File: src/rtl/bpsk_demod_rx.sv
// BPSK receive path: integrate-and-dump symbol decisions, sync-word hunt and
// payload bit delivery with frame markers.
module bpsk_demod_rx #(
  parameter int unsigned SAMPLE_W    = 8,
  parameter int unsigned SPS         = 4,
  parameter int unsigned SYNC_LEN    = 8,
  parameter logic [31:0] SYNC_WORD   = 32'h0000_00A7,
  parameter int unsigned PAYLOAD_LEN = 16
) (
  input  logic                       clk,
  input  logic                       rst_n,
  input  logic signed [SAMPLE_W-1:0] sample_in,
  input  logic                       sample_valid,
  output logic                       bit_out,
  output logic                       bit_valid,
  output logic                       frame_start,
  output logic                       frame_done,
  output logic                       in_frame
);

  localparam int unsigned CNT_W  = $clog2(SPS);
  localparam int unsigned ACC_W  = SAMPLE_W + CNT_W;
  localparam int unsigned PCNT_W = (PAYLOAD_LEN > 1) ? $clog2(PAYLOAD_LEN) : 1;
  localparam logic [SYNC_LEN-1:0] SYNC_PAT = SYNC_WORD[SYNC_LEN-1:0];

  typedef enum logic {S_HUNT, S_PAYLOAD} state_t;

  logic signed [ACC_W-1:0] r_acc;
  logic [CNT_W-1:0]        r_cnt;
  logic [SYNC_LEN-1:0]     r_hist;
  logic [PCNT_W-1:0]       r_pcnt;
  state_t                  r_state;
  logic                    r_bit_out;
  logic                    r_bit_valid;
  logic                    r_frame_start;
  logic                    r_frame_done;
  logic                    r_in_frame;

  logic signed [ACC_W-1:0] w_sample_ext;
  logic signed [ACC_W-1:0] w_sum;
  logic                    w_dump;
  logic                    w_dec;
  logic [SYNC_LEN-1:0]     w_hist_shift;
  logic                    w_sync_hit;
  logic                    w_last_bit;

  state_t                  w_state_nx;
  logic [SYNC_LEN-1:0]     w_hist_nx;
  logic [PCNT_W-1:0]       w_pcnt_nx;
  logic                    w_bit_out_nx;
  logic                    w_bit_valid_nx;
  logic                    w_frame_start_nx;
  logic                    w_frame_done_nx;
  logic                    w_in_frame_nx;

  // Sign-extended accumulate; SPS samples of full-scale magnitude fit in ACC_W.
  always_comb begin
    w_sample_ext = {{CNT_W{sample_in[SAMPLE_W-1]}}, sample_in};
    w_sum        = r_acc + w_sample_ext;
    w_dump       = sample_valid && (r_cnt == CNT_W'(SPS - 1));
    w_dec        = !w_sum[ACC_W-1] && (w_sum != '0);
    w_hist_shift = {r_hist[SYNC_LEN-2:0], w_dec};
    w_sync_hit   = (w_hist_shift == SYNC_PAT);
    w_last_bit   = (r_pcnt == PCNT_W'(PAYLOAD_LEN - 1));
  end

  always_ff @(posedge clk or negedge rst_n) begin
    if (!rst_n) begin
      r_acc <= '0;
      r_cnt <= '0;
    end else if (sample_valid) begin
      if (w_dump) begin
        r_acc <= '0;
        r_cnt <= '0;
      end else begin
        r_acc <= w_sum;
        r_cnt <= r_cnt + CNT_W'(1);
      end
    end
  end

  always_ff @(posedge clk or negedge rst_n) begin
    if (!rst_n) begin
      r_state       <= S_HUNT;
      r_hist        <= '0;
      r_pcnt        <= '0;
      r_bit_out     <= 1'b0;
      r_bit_valid   <= 1'b0;
      r_frame_start <= 1'b0;
      r_frame_done  <= 1'b0;
      r_in_frame    <= 1'b0;
    end else begin
      r_state       <= w_state_nx;
      r_hist        <= w_hist_nx;
      r_pcnt        <= w_pcnt_nx;
      r_bit_out     <= w_bit_out_nx;
      r_bit_valid   <= w_bit_valid_nx;
      r_frame_start <= w_frame_start_nx;
      r_frame_done  <= w_frame_done_nx;
      r_in_frame    <= w_in_frame_nx;
    end
  end

  // in_frame defaults to "currently in PAYLOAD", which keeps it high through
  // the frame_done cycle since the state only leaves PAYLOAD on that edge.
  always_comb begin
    w_state_nx       = r_state;
    w_hist_nx        = r_hist;
    w_pcnt_nx        = r_pcnt;
    w_bit_out_nx     = r_bit_out;
    w_bit_valid_nx   = 1'b0;
    w_frame_start_nx = 1'b0;
    w_frame_done_nx  = 1'b0;
    w_in_frame_nx    = (r_state == S_PAYLOAD);
    if (w_dump) begin
      case (r_state)
        S_HUNT: begin
          if (w_sync_hit) begin
            w_frame_start_nx = 1'b1;
            w_in_frame_nx    = 1'b1;
            w_hist_nx        = '0;
            w_pcnt_nx        = '0;
            w_state_nx       = S_PAYLOAD;
          end else begin
            w_hist_nx = w_hist_shift;
          end
        end
        S_PAYLOAD: begin
          w_bit_valid_nx = 1'b1;
          w_bit_out_nx   = w_dec;
          w_hist_nx      = w_hist_shift;
          w_pcnt_nx      = r_pcnt + PCNT_W'(1);
          if (w_last_bit) begin
            w_frame_done_nx = 1'b1;
            w_hist_nx       = '0;
            w_pcnt_nx       = '0;
            w_state_nx      = S_HUNT;
          end
        end
        default: w_state_nx = S_HUNT;
      endcase
    end
  end

  assign bit_out     = r_bit_out;
  assign bit_valid   = r_bit_valid;
  assign frame_start = r_frame_start;
  assign frame_done  = r_frame_done;
  assign in_frame    = r_in_frame;

endmodule

File: config.mk
export PLATFORM = asap7
export DESIGN_NAME = bpsk_demod_rx
export DESIGN_NICKNAME = d
export VERILOG_FILES = /design/src/rtl/bpsk_demod_rx.sv
export SDC_FILE = /design/constraint.sdc
export NUM_CORES = 1
export LEC_CHECK = 0
export BUFFER_PORTS_ARGS = -buffer_cell BUFx2_ASAP7_75t_R
export CAP_MARGIN = 20
export CORE_MARGIN = 2
export CORE_UTILIZATION = 54
export CORNER = WC
export DETAILED_ROUTE_END_ITERATION = 8
export GPL_ROUTABILITY_DRIVEN = 0
export PLACE_DENSITY = 0.75
export SYNTH_ARGS = -nofsm -noshare
export SYNTH_HDL_FRONTEND = slang
export SYNTH_SLANG_ARGS = --single-unit
File: constraint.sdc
# times in ps, capacitances in fF
create_clock -name clk -period 890 [get_ports clk]
set_input_delay 133.5 -clock clk [delete_from_list [all_inputs] [get_ports clk]]
set_output_delay 133.5 -clock clk [all_outputs]
set_load 10 [all_outputs]
File: asap7_excerpts/config.mk
# From asap7/config.mk (excerpt)
# A value set with ?= is a default, which the design's own settings replace.
export DONT_USE_CELLS          = *x1p*_ASAP7* *xp*_ASAP7*
export DONT_USE_CELLS          += SDF* ICG*
export MIN_ROUTING_LAYER       ?= M2
export MIN_CLK_ROUTING_LAYER   ?= M4
export MAX_ROUTING_LAYER       ?= M7
File: asap7_excerpts/tech.lef
# From asap7/lef/asap7_tech_1x_201209.lef (excerpt)
LAYER M1
  TYPE ROUTING ;
  DIRECTION VERTICAL ;
  PITCH 0.036 ;
  WIDTH 0.018 ;
END M1
LAYER M2
  TYPE ROUTING ;
  DIRECTION HORIZONTAL ;
  WIDTH 0.018 ;
  PITCH 0.045 0.036 ;
END M2
LAYER M3
  TYPE ROUTING ;
  DIRECTION VERTICAL ;
  PITCH 0.036 ;
  WIDTH 0.018 ;
END M3
LAYER M4
  TYPE ROUTING ;
  DIRECTION HORIZONTAL ;
  PITCH 0.048 ;
  WIDTH 0.024 ;
END M4
LAYER M5
  TYPE ROUTING ;
  DIRECTION VERTICAL ;
  PITCH 0.048 ;
  WIDTH 0.024 ;
END M5
LAYER M6
  TYPE ROUTING ;
  DIRECTION HORIZONTAL ;
  PITCH 0.064 ;
  WIDTH 0.032 ;
END M6
LAYER M7
  TYPE ROUTING ;
  DIRECTION VERTICAL ;
  PITCH 0.064 ;
  WIDTH 0.032 ;
  TYPE ROUTING ;
  DIRECTION VERTICAL ;
END M7
# From asap7/lef/asap7sc7p5t_28_R_1x_220121a.lef (excerpt)
SITE asap7sc7p5t
  CLASS CORE ;
  SIZE 0.054 BY 0.270 ;
END asap7sc7p5t
File: asap7_excerpts/setRC.tcl
# From asap7/setRC.tcl (excerpt)
# Resistance in kohm and capacitance in fF, per um of wire. Final timing uses extracted values instead.
set_layer_rc -layer M2 -resistance 4.62311E-02 -capacitance 1.84542E-01
set_layer_rc -layer M3 -resistance 3.63251E-02 -capacitance 1.53955E-01
set_layer_rc -layer M4 -resistance 2.03083E-02 -capacitance 1.89434E-01
set_layer_rc -layer M5 -resistance 1.93005E-02 -capacitance 1.71593E-01
set_layer_rc -layer M6 -resistance 1.18619E-02 -capacitance 1.76146E-01
set_layer_rc -layer M7 -resistance 1.25311E-02 -capacitance 1.47030E-01
set_wire_rc -signal -resistance 3.23151E-02 -capacitance 1.73323E-01
set_wire_rc -clock -resistance 5.13971E-02 -capacitance 1.44549E-01
File: asap7_excerpts/cells.lib
/* Excerpt of the cell library that the flow read, with its values unchanged. Cells: for some kinds
   of gate, the type with the most total area after synthesis of the first run. Some cells of the
   worst setup path after synthesis of the first run are included. Some of that path's arcs have
   their delay table, in full. Where several tables fit an arc's edges, the slowest sets its delay;
   tables that set no delay on this path are left out. Units and nominal conditions, the same in
   each file, are given once. Other cells, attributes and tables are omitted. */
/* asap7/lib/NLDM/asap7sc7p5t_AO_RVT_SS_nldm_211120.lib.gz */
library (asap7sc7p5t_AO_RVT_SS_nldm_211120) {
  delay_model : table_lookup;
  capacitive_load_unit (1,ff);
  leakage_power_unit : "1pW";
  time_unit : "1ps";
  voltage_unit : "1V";
  nom_temperature : 100;
  nom_voltage : 0.63;
  operating_conditions (PVT_0P63V_100C) {
    process : 1;
    temperature : 100;
    voltage : 0.63;
  }
  cell (AO21x1_ASAP7_75t_R) {
    area : 0.08748;
    leakage_power () {
      value : 1595.57;
    }
    pin (Y) {
      direction : output;
      function : "(A1 * A2) + (B)";
    }
    pin (A1) {
      direction : input;
      capacitance : 0.514506;
    }
    pin (A2) {
      direction : input;
      capacitance : 0.528252;
    }
    pin (B) {
      direction : input;
      capacitance : 0.529141;
    }
  }
}
/* asap7/lib/NLDM/asap7sc7p5t_INVBUF_RVT_SS_nldm_220122.lib.gz */
library (asap7sc7p5t_INVBUF_RVT_SS_nldm_211120) {
  cell (INVx1_ASAP7_75t_R) {
    area : 0.04374;
    leakage_power () {
      value : 707.158;
    }
    pin (Y) {
      direction : output;
      function : "!A";
    }
    pin (A) {
      direction : input;
      capacitance : 0.578766;
    }
  }
}
/* asap7/lib/NLDM/asap7sc7p5t_OA_RVT_SS_nldm_211120.lib.gz */
library (asap7sc7p5t_OA_RVT_SS_nldm_211120) {
  cell (OAI22x1_ASAP7_75t_R) {
    area : 0.1458;
    leakage_power () {
      value : 2409.13;
    }
    pin (Y) {
      direction : output;
      function : "(!A1 * !A2) + (!B1 * !B2)";
    }
    pin (A1) {
      direction : input;
      capacitance : 0.986373;
    }
    pin (A2) {
      direction : input;
      capacitance : 1.12479;
    }
    pin (B1) {
      direction : input;
      capacitance : 0.900174;
    }
    pin (B2) {
      direction : input;
      capacitance : 1.03847;
    }
  }
}
/* asap7/lib/NLDM/asap7sc7p5t_SEQ_RVT_SS_nldm_220123.lib */
library (asap7sc7p5t_SEQ_RVT_SS_nldm_220123) {
  cell (DFFASRHQNx1_ASAP7_75t_R) {
    area : 0.37908;
    leakage_power () {
      value : 4004.39;
    }
    pin (QN) {
      direction : output;
      function : "IQN";
    }
    pin (CLK) {
      direction : input;
      capacitance : 0.433982;
    }
    pin (D) {
      direction : input;
      capacitance : 0.527811;
    }
    pin (RESETN) {
      direction : input;
      capacitance : 0.704025;
    }
    pin (SETN) {
      direction : input;
      capacitance : 1.02641;
    }
    ff (IQN,IQNN) {
      clear : "!SETN";
      clocked_on : "CLK";
      next_state : "!D";
      preset : "!RESETN";
    }
  }
}
/* asap7/lib/NLDM/asap7sc7p5t_SIMPLE_RVT_SS_nldm_211120.lib.gz */
library (asap7sc7p5t_SIMPLE_RVT_SS_nldm_211120) {
  lu_table_template (delay_template_7x7_x1) {
    variable_1 : input_net_transition;
    variable_2 : total_output_net_capacitance;
  }
  cell (AND2x2_ASAP7_75t_R) {
    area : 0.08748;
    pin (Y) {
      direction : output;
      function : "(A * B)";
      timing () {
        related_pin : "B";
        timing_sense : positive_unate;
        timing_type : combinational;
        cell_fall (delay_template_7x7_x1) {
          index_1 ("5, 10, 20, 40, 80, 160, 320");
          index_2 ("1.44, 2.88, 5.76, 11.52, 23.04, 46.08, 92.16");
          values ( \
            "28.4799, 33.1928, 41.1152, 55.6228, 83.7529, 139.663, 251.243", \
            "30.1334, 34.8366, 42.7967, 57.3146, 85.4659, 141.352, 252.937", \
            "33.7086, 38.4094, 46.3877, 60.9097, 89.1309, 145.002, 256.54", \
            "40.9098, 45.5245, 53.4123, 67.8477, 96.0312, 151.862, 263.44", \
            "52.0512, 57.0897, 65.2995, 79.9126, 107.983, 163.351, 274.894", \
            "67.3305, 72.7524, 81.4372, 96.4364, 124.595, 180.207, 290.629", \
            "87.5312, 93.6967, 103.125, 118.586, 147.11, 203.057, 314.595" \
          );
        }
      }
    }
    pin (A) {
      direction : input;
      capacitance : 0.447496;
    }
    pin (B) {
      direction : input;
      capacitance : 0.490388;
    }
  }
  cell (XNOR2x2_ASAP7_75t_R) {
    area : 0.16038;
    leakage_power () {
      value : 3279.96;
    }
    pin (Y) {
      direction : output;
      function : "(A * B) + (!A * !B)";
      timing () {
        related_pin : "B";
        timing_sense : positive_unate;
        timing_type : combinational;
        when : "A";
        cell_fall (delay_template_7x7_x1) {
          index_1 ("5, 10, 20, 40, 80, 160, 320");
          index_2 ("1.44, 2.88, 5.76, 11.52, 23.04, 46.08, 92.16");
          values ( \
            "39.8557, 45.4081, 54.4112, 69.826, 98.4285, 154.478, 266.099", \
            "41.0996, 46.6549, 55.6724, 71.0891, 99.7226, 155.732, 267.371", \
            "43.4133, 48.9818, 57.9701, 73.3971, 102.03, 158.066, 269.704", \
            "48.033, 53.5825, 62.5335, 77.9874, 106.598, 162.634, 274.243", \
            "56.0522, 61.7582, 70.9119, 86.4431, 114.905, 170.903, 282.531", \
            "67.5541, 73.6291, 83.2413, 99.2448, 128.425, 184.493, 296.091", \
            "83.1444, 89.8601, 100.138, 116.781, 146.148, 202.901, 314.231" \
          );
        }
      }
    }
    pin (A) {
      direction : input;
      capacitance : 0.902191;
    }
    pin (B) {
      direction : input;
      capacitance : 0.858791;
    }
  }
}
# After elaboration in Yosys (flattened, before gate mapping)
# Index checks and enable logic that the tools add are counted.
[totals]
out_inout_bits = 5
elab_cells = 44
reg_bits = 29
inputBits = 11
[classes]
n_eq_ne = 4
n_bitwise = 1
add_sub_neg = 3
n_mux = 20
n_reduce_logical = 6
[ops]
columns = ["cell", "n"]
rows = [
  ["two-way mux 7 bit", 2],
  ["one-hot mux 7 bit (2 select lines)", 1],
  ["two-way mux 1 bit", 11],
  ["adder 10 x 8 -> 10 bit", 1],
  ["two-way mux 10 bit", 1],
  ["nonzero test 10 bit", 1],
  ["== test 8 bit (second input constant)", 1],
  ["two-way mux 4 bit", 2],
  ["one-hot mux 4 bit (2 select lines)", 1],
  ["adder 4 x 1 -> 4 bit (second input constant)", 1],
  ["== test 4 bit (second input constant)", 1],
  ["AND reduction 2 bit", 2],
  ["adder 2 x 1 -> 2 bit (second input constant)", 1],
  ["== test 2 bit (second input constant)", 1],
  ["logical AND 1 bit", 2],
  ["two-way mux 2 bit", 1],
  ["inequality test 2 bit (second input constant)", 1],
  ["one-hot mux 1 bit (2 select lines)", 1],
  ["logical NOT 1 bit", 1],
  ["inverter 1 bit", 1],
]

# Logic depth before layout (Yosys ltp)
# Gate-level depths: netlist of the first run.
[depth]
depth_word = 7
ltp_mapped = 11
ltp_nobuf = 10

# Worst setup path after synthesis of the first run
# No wires, ideal clock.
[synth_path]
path_type = "in2reg"
start = "input sample_in[0]"
end = "register r_state"
slack_ps = 295.1
stages = 10
t_required_ps = 853.2
n_path_buf = 1
arrival_ps = 558.1
setup_ps = 36.8
path_cell_list = "AND2x2 -> FAx1 -> OAI21x1 -> AO32x1 -> AO221x1 -> XNOR2x2 -> AND5x1 -> OR5x1 -> BUFx6f -> AOI21x1"
[synth_via]
elab_chain_cells = 6
word_cells_on_any_way = 7
cone_classes = "add/sub (1); eq/ne (1); mux (2); reduce/logical (3)"
[synth_lines]
columns = ["element", "line_no", "text"]
rows = [
  ["start, declared", "12", "input logic signed [SAMPLE_W-1:0] sample_in,"],
  ["adder 10 x 8 -> 10 bit (*)", "59", "w_sum = r_acc + w_sample_ext;"],
  ["nonzero test 10 bit / logical NOT 1 bit (equally long branches)", "61", "w_dec = !w_sum[ACC_W-1] && (w_sum != '0);"],
  ["logical AND 1 bit (*)", "61", ""],
  ["== test 8 bit (*)", "63", "w_sync_hit = (w_hist_shift == SYNC_PAT);"],
  ["two-way mux 1 bit (*)", "118", "if (w_sync_hit) begin"],
  ["one-hot mux 1 bit (2 select lines) (*)", "116", "case (r_state)"],
  ["end signal, assigned", "93", "r_state <= w_state_nx;"],
  ["end, declared", "32", "state_t r_state;"],
]
# Every way passes the cells marked *; elsewhere a longest branch is shown, timed or not.
# A chain may end at the register's enable or synchronous reset.

# Worst setup path after layout of the first run
[layout_path]
start = "register r_acc[0]"
end = "register r_pcnt[1]"
[layout_via]
elab_chain_cells = 6
word_cells_on_any_way = 7
cone_classes = "add/sub (1); eq/ne (2); reduce/logical (4)"
[layout_lines]
columns = ["element", "line_no", "text"]
rows = [
  ["start, declared", "28", "logic signed [ACC_W-1:0] r_acc;"],
  ["start signal, assigned", "76", "r_acc <= w_sum;"],
  ["adder 10 x 8 -> 10 bit (*)", "59", ""],
  ["nonzero test 10 bit / logical NOT 1 bit (equally long branches)", "61", ""],
  ["logical AND 1 bit (*)", "61", ""],
  ["== test 8 bit (*)", "63", ""],
  ["inequality test 2 bit (no source line) (*)", "n/a", ""],
  ["AND reduction 2 bit (no source line) (*)", "n/a", ""],
  ["end signal, assigned", "95", "r_pcnt <= w_pcnt_nx;"],
  ["end, declared", "31", "logic [PCNT_W-1:0] r_pcnt;"],
]
# Marks and branches as above.

# Use of the excerpt's cells after synthesis of the first run
[synth_cell_usage]
columns = ["cell_type", "n", "area_um2"]
rows = [
  ["DFFASRHQNx1", 29, 10.993],
  ["OAI22x1", 11, 1.604],
  ["XNOR2x2", 8, 1.283],
  ["AO21x1", 13, 1.137],
  ["INVx1", 26, 1.137],
  ["AND2x2", 11, 0.962],
  ["other types (34)", 92, 10.570],
  ["total", 190, 27.687],
]

# Worst setup path after synthesis of the first run, arc by arc
# No wires, ideal clock.
[synth_launch]
path_type = "in2reg"
port_arrival_ps = 133.5
[synth_arcs]
columns = ["cell_type", "pins", "edge_in_out", "input_transition_ps", "fanout", "output_load_fF", "cell_delay_ps"]
rows = [
  ["AND2x2", "B to Y", "fall to fall", 0.0, 1, 1.40, 26.7],
  ["FAx1", "CI to CON", "fall to rise", 15.4, 2, 2.03, 47.9],
  ["OAI21x1", "B to Y", "rise to fall", 89.2, 1, 0.43, 26.4],
  ["AO32x1", "A3 to Y", "fall to fall", 28.3, 4, 2.62, 63.1],
  ["AO221x1", "B2 to Y", "fall to fall", 36.7, 1, 0.77, 50.7],
  ["XNOR2x2", "B to Y", "fall to fall", 19.8, 2, 1.38, 43.1],
  ["AND5x1", "A to Y", "fall to fall", 18.6, 3, 1.47, 36.7],
  ["OR5x1", "E to Y", "fall to fall", 21.6, 1, 1.12, 77.9],
  ["BUFx6f", "A to Y", "fall to fall", 30.7, 8, 5.40, 35.5],
  ["AOI21x1", "A2 to Y", "fall to rise", 16.8, 1, 0.53, 16.7],
]
[synth_path_end]
arrival_ps = 558.1
t_required_ps = 853.2
slack_ps = 295.1

==> results of run 1 <==
==> power by group through the flow <==
| stage | sequential [uW] | combinational [uW] | clock, uW |
|---|---|---|---|
| 2_1_floorplan | 59.5 | 88.7 | 0 |
| 3_3_place_gp | 63.7 | 92.9 | 0 |
| 3_5_place_dp | 64.1 | 93.7 | 0 |
| 4_1_cts | 63.3 | 94.1 | 16.4 |
| 5_1_grt | 64.3 | 98.4 | 17.7 |
| 6_report | 63.1 | 94.0 | 16.4 |
==> Yosys cell counts, drive strengths merged, types with 2 or more instances <==
master,instances,area (sq um)
DFFASRHQN,29,10.99
OR2,6,0.5249
BUF,6,0.5832
NOR2,4,0.3499
AND3,7,0.6269
INV,29,1.327
AO32,2,0.2333
OA21,6,0.6124
OAI21,5,0.5832
OA211,2,0.2333
OR3,8,0.6998
XOR2,3,0.4811
MAJ,2,0.2624
AOI211,2,0.3499
AOI21,3,0.3499
XNOR2,15,2.508
NAND2,7,0.6124
AO21,15,1.341
AND2,11,0.9623
AND4,2,0.2041
OAI22,11,1.604
AO22,4,0.5395
==> registers in the layout, summed over array words and instances, names as in the netlist <==
name,cells
r_hist,7
in_frame,1
r_acc,10
bit_valid,1
r_cnt,2
frame_done,1
r_state,1
frame_start,1
r_pcnt,4
bit_out,1
==> worst paths after layout <==
check / startpoint / end / cells after the start
setup / recovery: r_acc[0]$_DFFE_PN0P_ / r_pcnt[1]$_DFFE_PN0P_ / 10
hold / removal: bit_out$_DFFE_PN0P_ / bit_out$_DFFE_PN0P_ / 1
setup reg to reg: r_acc[0]$_DFFE_PN0P_ / r_pcnt[1]$_DFFE_PN0P_ / 10
hold reg to reg: bit_out$_DFFE_PN0P_ / bit_out$_DFFE_PN0P_ / 1
max in group asynchronous: rst_n / r_pcnt[2]$_DFFE_PN0P_ / 1
min in group asynchronous: rst_n / r_hist[4]$_DFFE_PN0P_ / 1
==> cell type report <==
cell class / count / share of cell area, %
tap: 50 / 4.634
timing repair buffer: 15 / 3.475
sequential: 29 / 34.94
multi-input combinational: 125 / 46.85
clock buffer: 8 / 1.854
inverter: 29 / 4.217
tie: 29 / 4.032
==> cell usage in the layout, fill, tap and decap left out <==
| cell | instances |
|---|---|
| AND5x1 | 1 |
| XOR2x2 | 3 |
| OR5x1 | 1 |
| OR4x1 | 1 |
| MAJx2 | 2 |
| OA211x2 | 2 |
| OA222x2 | 1 |
| BUFx2 | 23 |
| AO211x2 | 1 |
| AO22x2 | 1 |
| AND2x2 | 11 |
| AND4x1 | 2 |
| AO221x1 | 1 |
| NAND2x1 | 7 |
| DFFASRHQNx1 | 29 |
| OAI22x1 | 11 |
| AO32x1 | 2 |
| XNOR2x2 | 8 |
| NAND3x1 | 1 |
| FAx1 | 1 |
| AO222x2 | 1 |
| AO21x2 | 2 |
| AOI211x1 | 2 |
| OR3x1 | 8 |
| OAI21x1 | 5 |
| NOR2x1 | 4 |
| INVx2 | 2 |
| INVx3 | 1 |
| AOI21x1 | 3 |
| OR2x2 | 6 |
| AO21x1 | 13 |
| AO31x2 | 1 |
| OA21x2 | 6 |
| AO22x1 | 3 |
| AND3x1 | 6 |
| INVx1 | 26 |
| XNOR2x1 | 7 |
| TIEHIx1 | 29 |
| AND3x2 | 1 |
==> logic make-up after synthesis <==
group | after synthesis | synth area share, %
buffers and inverters | 35 | 6.898
flip-flops | 29 | 39.71
adder cells (fa/ha/maj) | 3 | 1.685
other | 1 | 0.1580
AND/OR/NAND/NOR | 49 | 16.17
AO/OA/AOI/OAI | 55 | 24.59
XOR/XNOR | 18 | 10.80
==> worst reg2reg max path, delay by kind of cell (launching register included) <==
| family | cells | stage delay, ps |
|---|---|---|
| flip-flops | 1 | 111 |
| buffers and inverters | 1 | 33 |
| AND/OR/NAND/NOR | 4 | 241 |
| XOR/XNOR | 2 | 117 |
| AO/OA/AOI/OAI | 2 | 75 |
| adder cells (fa/ha/maj) | 1 | 51 |
==> through the flow <==
stage / util, % / total power, uW / cells / hold WS, ps
floorplan: - / 148.1 / 218 / 79.04
global placement: 64.67 / 156.5 / 277 / 82.40
detailed placement: 64.67 / 157.8 / 277 / 84.49
CTS: 65.89 / 173.8 / 285 / 83.36
global route: 65.89 / 180.4 / 285 / 85.75
finish: 65.89 / 173.5 / 285 / 82.47
==> per-layer routing <==
metal | GRT usage (%) | vias to the layer above
M3 | 9.271 | 88
M2 | 9.922 | 1036
M1 | - | 696
M6 | 0 | 0
M7 | 0 | -
M4 | 2.160 | 16
M5 | 1.192 | 2
==> results.md, run 1 <==
* Status: complete, no violations
* Number of setup buffers added after CTS at 0
* Placed wire-length estimate at 366 um
* Largest net degree at the start of global routing at 30
* Most used DFF post-synth: DFFASRHQNx1
* Worst-Skew Late Latency at 74 ps
* Reg2reg setup slack at 235 ps
* Syn Inst Count at 190
* Die extent in x at 11.16 um
* Crit Path Class: flop to flop
* Via count at 1,838
* Finished Cell Area at 31.46 sq um
* Cell variety after synth at 40
* CP delay by family, top: simple AND/OR/NAND/NOR gates
* Seq cells post-synth at 29
* Max Cap Viol at 0
* Register Area at 10.99 sq um
* CP arrival at 700 ps
* Sw Ratio at 40.82%
* IO Pins at 16
* GRT overflow at 0
* Clk pin slew, worst setup/hold paths at 41 ps
* Chip height at 11.16 um
* CTS tree: built
* Root Buffer Master: BUFx2
* Detail-routed via count per cell at 6.449
* # DRC at 0
* Slew headroom at 40.34%
* Final period util at 73.54%
* Area delta synth->final at 13.64%
* Final Hold Viols at 0
* Min-Delay Path Class: flop to flop
* First-pass GRT wire length at 764 um
* Power Internal at 102.4 uW
* PwrDens at 5516 mW/mm^2
* CP Capture Type: flop
* GRT Total Usage at 4.641%
* Drt pass-1 iters at 2
* Remaining antenna violation count after routing at 0
* Sequential share of power at 36.4%
* Minimum clock period at 654.5 ps
* Share of cells above drive strength 1 at 30.64%
* Slowest-stage cell, CP: DFFASRHQNx1
* Worst Setup Start Kind: flop
* I/O Buffers at 15
* Clk pwr share at 9.5%
* Fmax at 1.528 GHz
* Combinational fraction of design power at 54.2%
* TritonCTS buffer count at 5
* WL M4 at 33 um
* Hold Buf Count CTS at 0
* VDD IR max at 0.001118 V
* Starting density of the core at 57.98%
* Aggregate routed wire length at 454 um
* Sequential-to-total area share from yosys stat at 39.71%
* Area of the multi-input gates at 14.74 sq um
* Cts repair resizes at 0
* Average size of a mapped cell at 0.1457 sq um
* Clk buf depth at 2
* Post-Place Setup Slack at 212.6 ps
* RSZ-0062 raised after global routing: false
* # clock sinks at 29
* Largest stage delay, worst path at 111 ps
* Core Box Area at 47.75 sq um
* DRT iter0 DRCs at 28
* Clock Skew at 6.773 ps
* Vias in the first global route at 1,682
* CP most frequent cell: XNOR2x2
* Req. time, crit path at 936 ps
* CP max FO at 8
* Crit-path cells: INVx1 > AND2x2 > FAx1 > XNOR2x2 > XNOR2x2 > OR3x1 > AOI211x1 > AND5x1 > OR5x1 > OA21x2
* Cell area after synthesis at 27.69 sq um
* Worst setup margin at 235.5 ps
* Critical path buffer and inverter count at 1
* Count of pins over their slew limit at 0
* Dpl cell area at 30.88 sq um
* Nets at 246
* Fillcell total at 280
* P_sw at 70.84 uW
* Antenna cell count at 0
* Worst-Margin Slew at 190.9 ps
* WL M3 at 232 um
* H-tree levels at 2
* Yosys Warn Count at 1
* Final setup violation count at 0
* Pleak at 0.2672 uW
* Async SR Flop Fraction at 100.0%
* Row count at 25
* Drt wl/cell at 1.593 um
* M2 Routed Length at 172 um
* Die area at 124.5 sq um
* Setup TNS at 0 ps
Power figures use the tool's default switching activity.
==> run 2, diff against run 1 <==
--- a/config.mk
+++ b/config.mk
@@ -12,7 +12,7 @@
 export CORNER = WC
 export DETAILED_ROUTE_END_ITERATION = 8
 export GPL_ROUTABILITY_DRIVEN = 0
-export PLACE_DENSITY = 0.75
+export PLACE_DENSITY = 0.77
 export SYNTH_ARGS = -nofsm -noshare
 export SYNTH_HDL_FRONTEND = slang
 export SYNTH_SLANG_ARGS = --single-unit
==> constraint.sdc (replaced) <==
# times in ps, capacitances in fF
create_clock -name clk -period 600 [get_ports clk]
set_input_delay 90 -clock clk [delete_from_list [all_inputs] [get_ports clk]]
set_output_delay 90 -clock clk [all_outputs]
set_load 10 [all_outputs]
==> run 2 against run 1 <==
Effect of this change:
- cell count increased by 4.9%
- sequential power is 46% higher
- first-iteration DRC count decreased by 50%
- setup slack got worse by 220 ps
- largest cell class unchanged
==> results.md, run 2 (same netlist as run 1, synthesis figures left out) <==
* Detail-routed via count per cell at 6.311
* Top Registers: r_acc: 10 flops, r_hist: 7 flops, r_pcnt: 4 flops
* PwrDens at 8442 mW/mm^2
* Drt wl/cell at 1.528 um
* Core Box Area at 47.75 sq um
* Area delta synth->final at 18.54%
* Final period util at 97.34%
* I/O Buffers at 15
* Worst-Skew Late Latency at 74 ps
* Most frequent cells in the layout: BUFx2 (34), DFFASRHQNx1 (29), TIEHIx1 (29), INVx1 (26), AO21x1 (13)
* Worst-Margin Slew at 189.4 ps
* Final setup violation count at 0
* Cts repair resizes at 0
* IO Pins at 16
* Clk pin slew, worst setup/hold paths at 44 ps
* Most common cell after layout, fill and taps aside: BUFx2
* Clk buf depth at 2
* Row count at 25
* Via count at 1,887
* DRT iter0 DRCs at 14
* Reg2reg setup slack at 16 ps
* Status: complete, no violations
* Min-Delay Path Class: input pin to asynchronous set/reset pin
* Vias in the first global route at 1,790
* Critical path buffer and inverter count at 2
* Crit Path Class: flop to flop
* Largest net degree at the start of global routing at 30
* Fmax at 1.712 GHz
* CP max FO at 8
* Share of cells above drive strength 1 at 34.54%
* FF-to-FF path depth at 11
* # DRC at 0
* Drt pass-1 iters at 2
* CP delay by family, top: compound AO/OA/AOI/OAI gates
* H-tree levels at 2
* RSZ-0062 raised after global routing: true
* Req. time, crit path at 641 ps
* Chip height at 11.16 um
* Die area at 124.5 sq um
* Max reg flops at 10
* Pwr Total at 277.1 uW
* Starting density of the core at 57.98%
* Critical path depth at 11
* Clock Skew at 6.657 ps
* FF-to-FF End: r_state$_DFFE_PN0P_
* Slowest-stage cell, CP: DFFASRHQNx1
* TritonCTS buffer count at 5
* Reg2Reg Launch Point: r_acc[0]$_DFFE_PN0P_
* Max Cap Viol at 0
* CTS tree: built
* Crit-path cells: INVx1 > AND2x2 > FAx1 > OAI21x1 > AO32x1 > AO221x1 > XNOR2x2 > AND5x1 > OR5x1 > BUFx6f > AOI21x1
* Fillcell total at 254
* Remaining antenna violation count after routing at 0
* Slew headroom at 40.83%
* Crit path launch: r_acc[0]$_DFFE_PN0P_
* Die extent in x at 11.16 um
* CP arrival at 625 ps
* Minimum clock period at 584.1 ps
* Crit path capture: r_state$_DFFE_PN0P_
* Nets at 260
* Final hold slack at 41.74 ps
* Root Buffer Master: BUFx2
* Final Hold Viols at 0
* GRT overflow at 0
* Biggest register: r_acc
* Placed wire-length estimate at 364.3 um
* Aggregate routed wire length at 457 um
* Largest stage delay, worst path at 95 ps
* GRT Total Usage at 4.822%
* First-pass GRT wire length at 800 um
* Count of pins over their slew limit at 0
* CP Capture Type: flop
* Worst Setup Start Kind: flop
* VDD IR max at 0.002168 V
* Pleak at 0.2935 uW
* Antenna cell count at 0
* # clock sinks at 29
[run 2: layer usage]
metal  global-route usage (%)  up-vias  routed length [um]
M1                          -      726                   -
M2                      11.02     1047                 173
M3                      9.345       97                 226
M5                      1.557        0                  17
M7                          0        -                   0
M4                      1.515       17                  39
M6                          0        0                   0
[run 2: layout make-up]
type	count	area, sq um	share of cell area [%]
repair buffers	29	2.187	6.664
flip-flops and latches	29	10.99	33.50
inverters	29	1.327	4.043
multi-input cells	125	14.74	44.91
well taps	50	1.458	4.442
tie cells	29	1.268	3.865
clock buffers	8	0.8456	2.577
[run 2: what timing repair did]
item	in CTS	in global routing
setup buffers	0	0
endpoints found under the hold margin	0	0
setup endpoints to repair	0	10
hold buffers	0	0
[run 2: worst min-delay path by stage]
stage                              from                     to  slack [ps]
finish                            rst_n   r_acc[6]$_DFFE_PN0P_          42
global route                      rst_n   r_acc[9]$_DFFE_PN0P_          43
CTS                               rst_n  r_hist[0]$_DFFE_PN0P_          43
detailed placement  bit_out$_DFFE_PN0P_    bit_out$_DFFE_PN0P_          85
global placement    bit_out$_DFFE_PN0P_    bit_out$_DFFE_PN0P_          82
floorplan                         rst_n    bit_out$_DFFE_PN0P_          62
[run 2: power breakdown]
group          internal, uW  total (uW)  switching (uW)  leakage, uW
clock                  18.8        34.1            15.3       0.0141
sequential             69.8        92.4            22.5       0.0661
combinational          79.2         151            71.2        0.213
[run 2: metrics by stage]
stage	instance area [sq um]	instances	setup slack (ps)	utilization, %	setup TNS (ps)
after global placement	31.97	291	10.08	66.96	0
after floorplan	28.91	218	8.584	-	0
after global routing	32.82	299	-8.144	68.73	-51.41
after detailed placement	31.97	291	7.509	66.96	0
after CTS	32.82	299	7.428	68.73	0
final	32.82	299	15.93	68.73	0
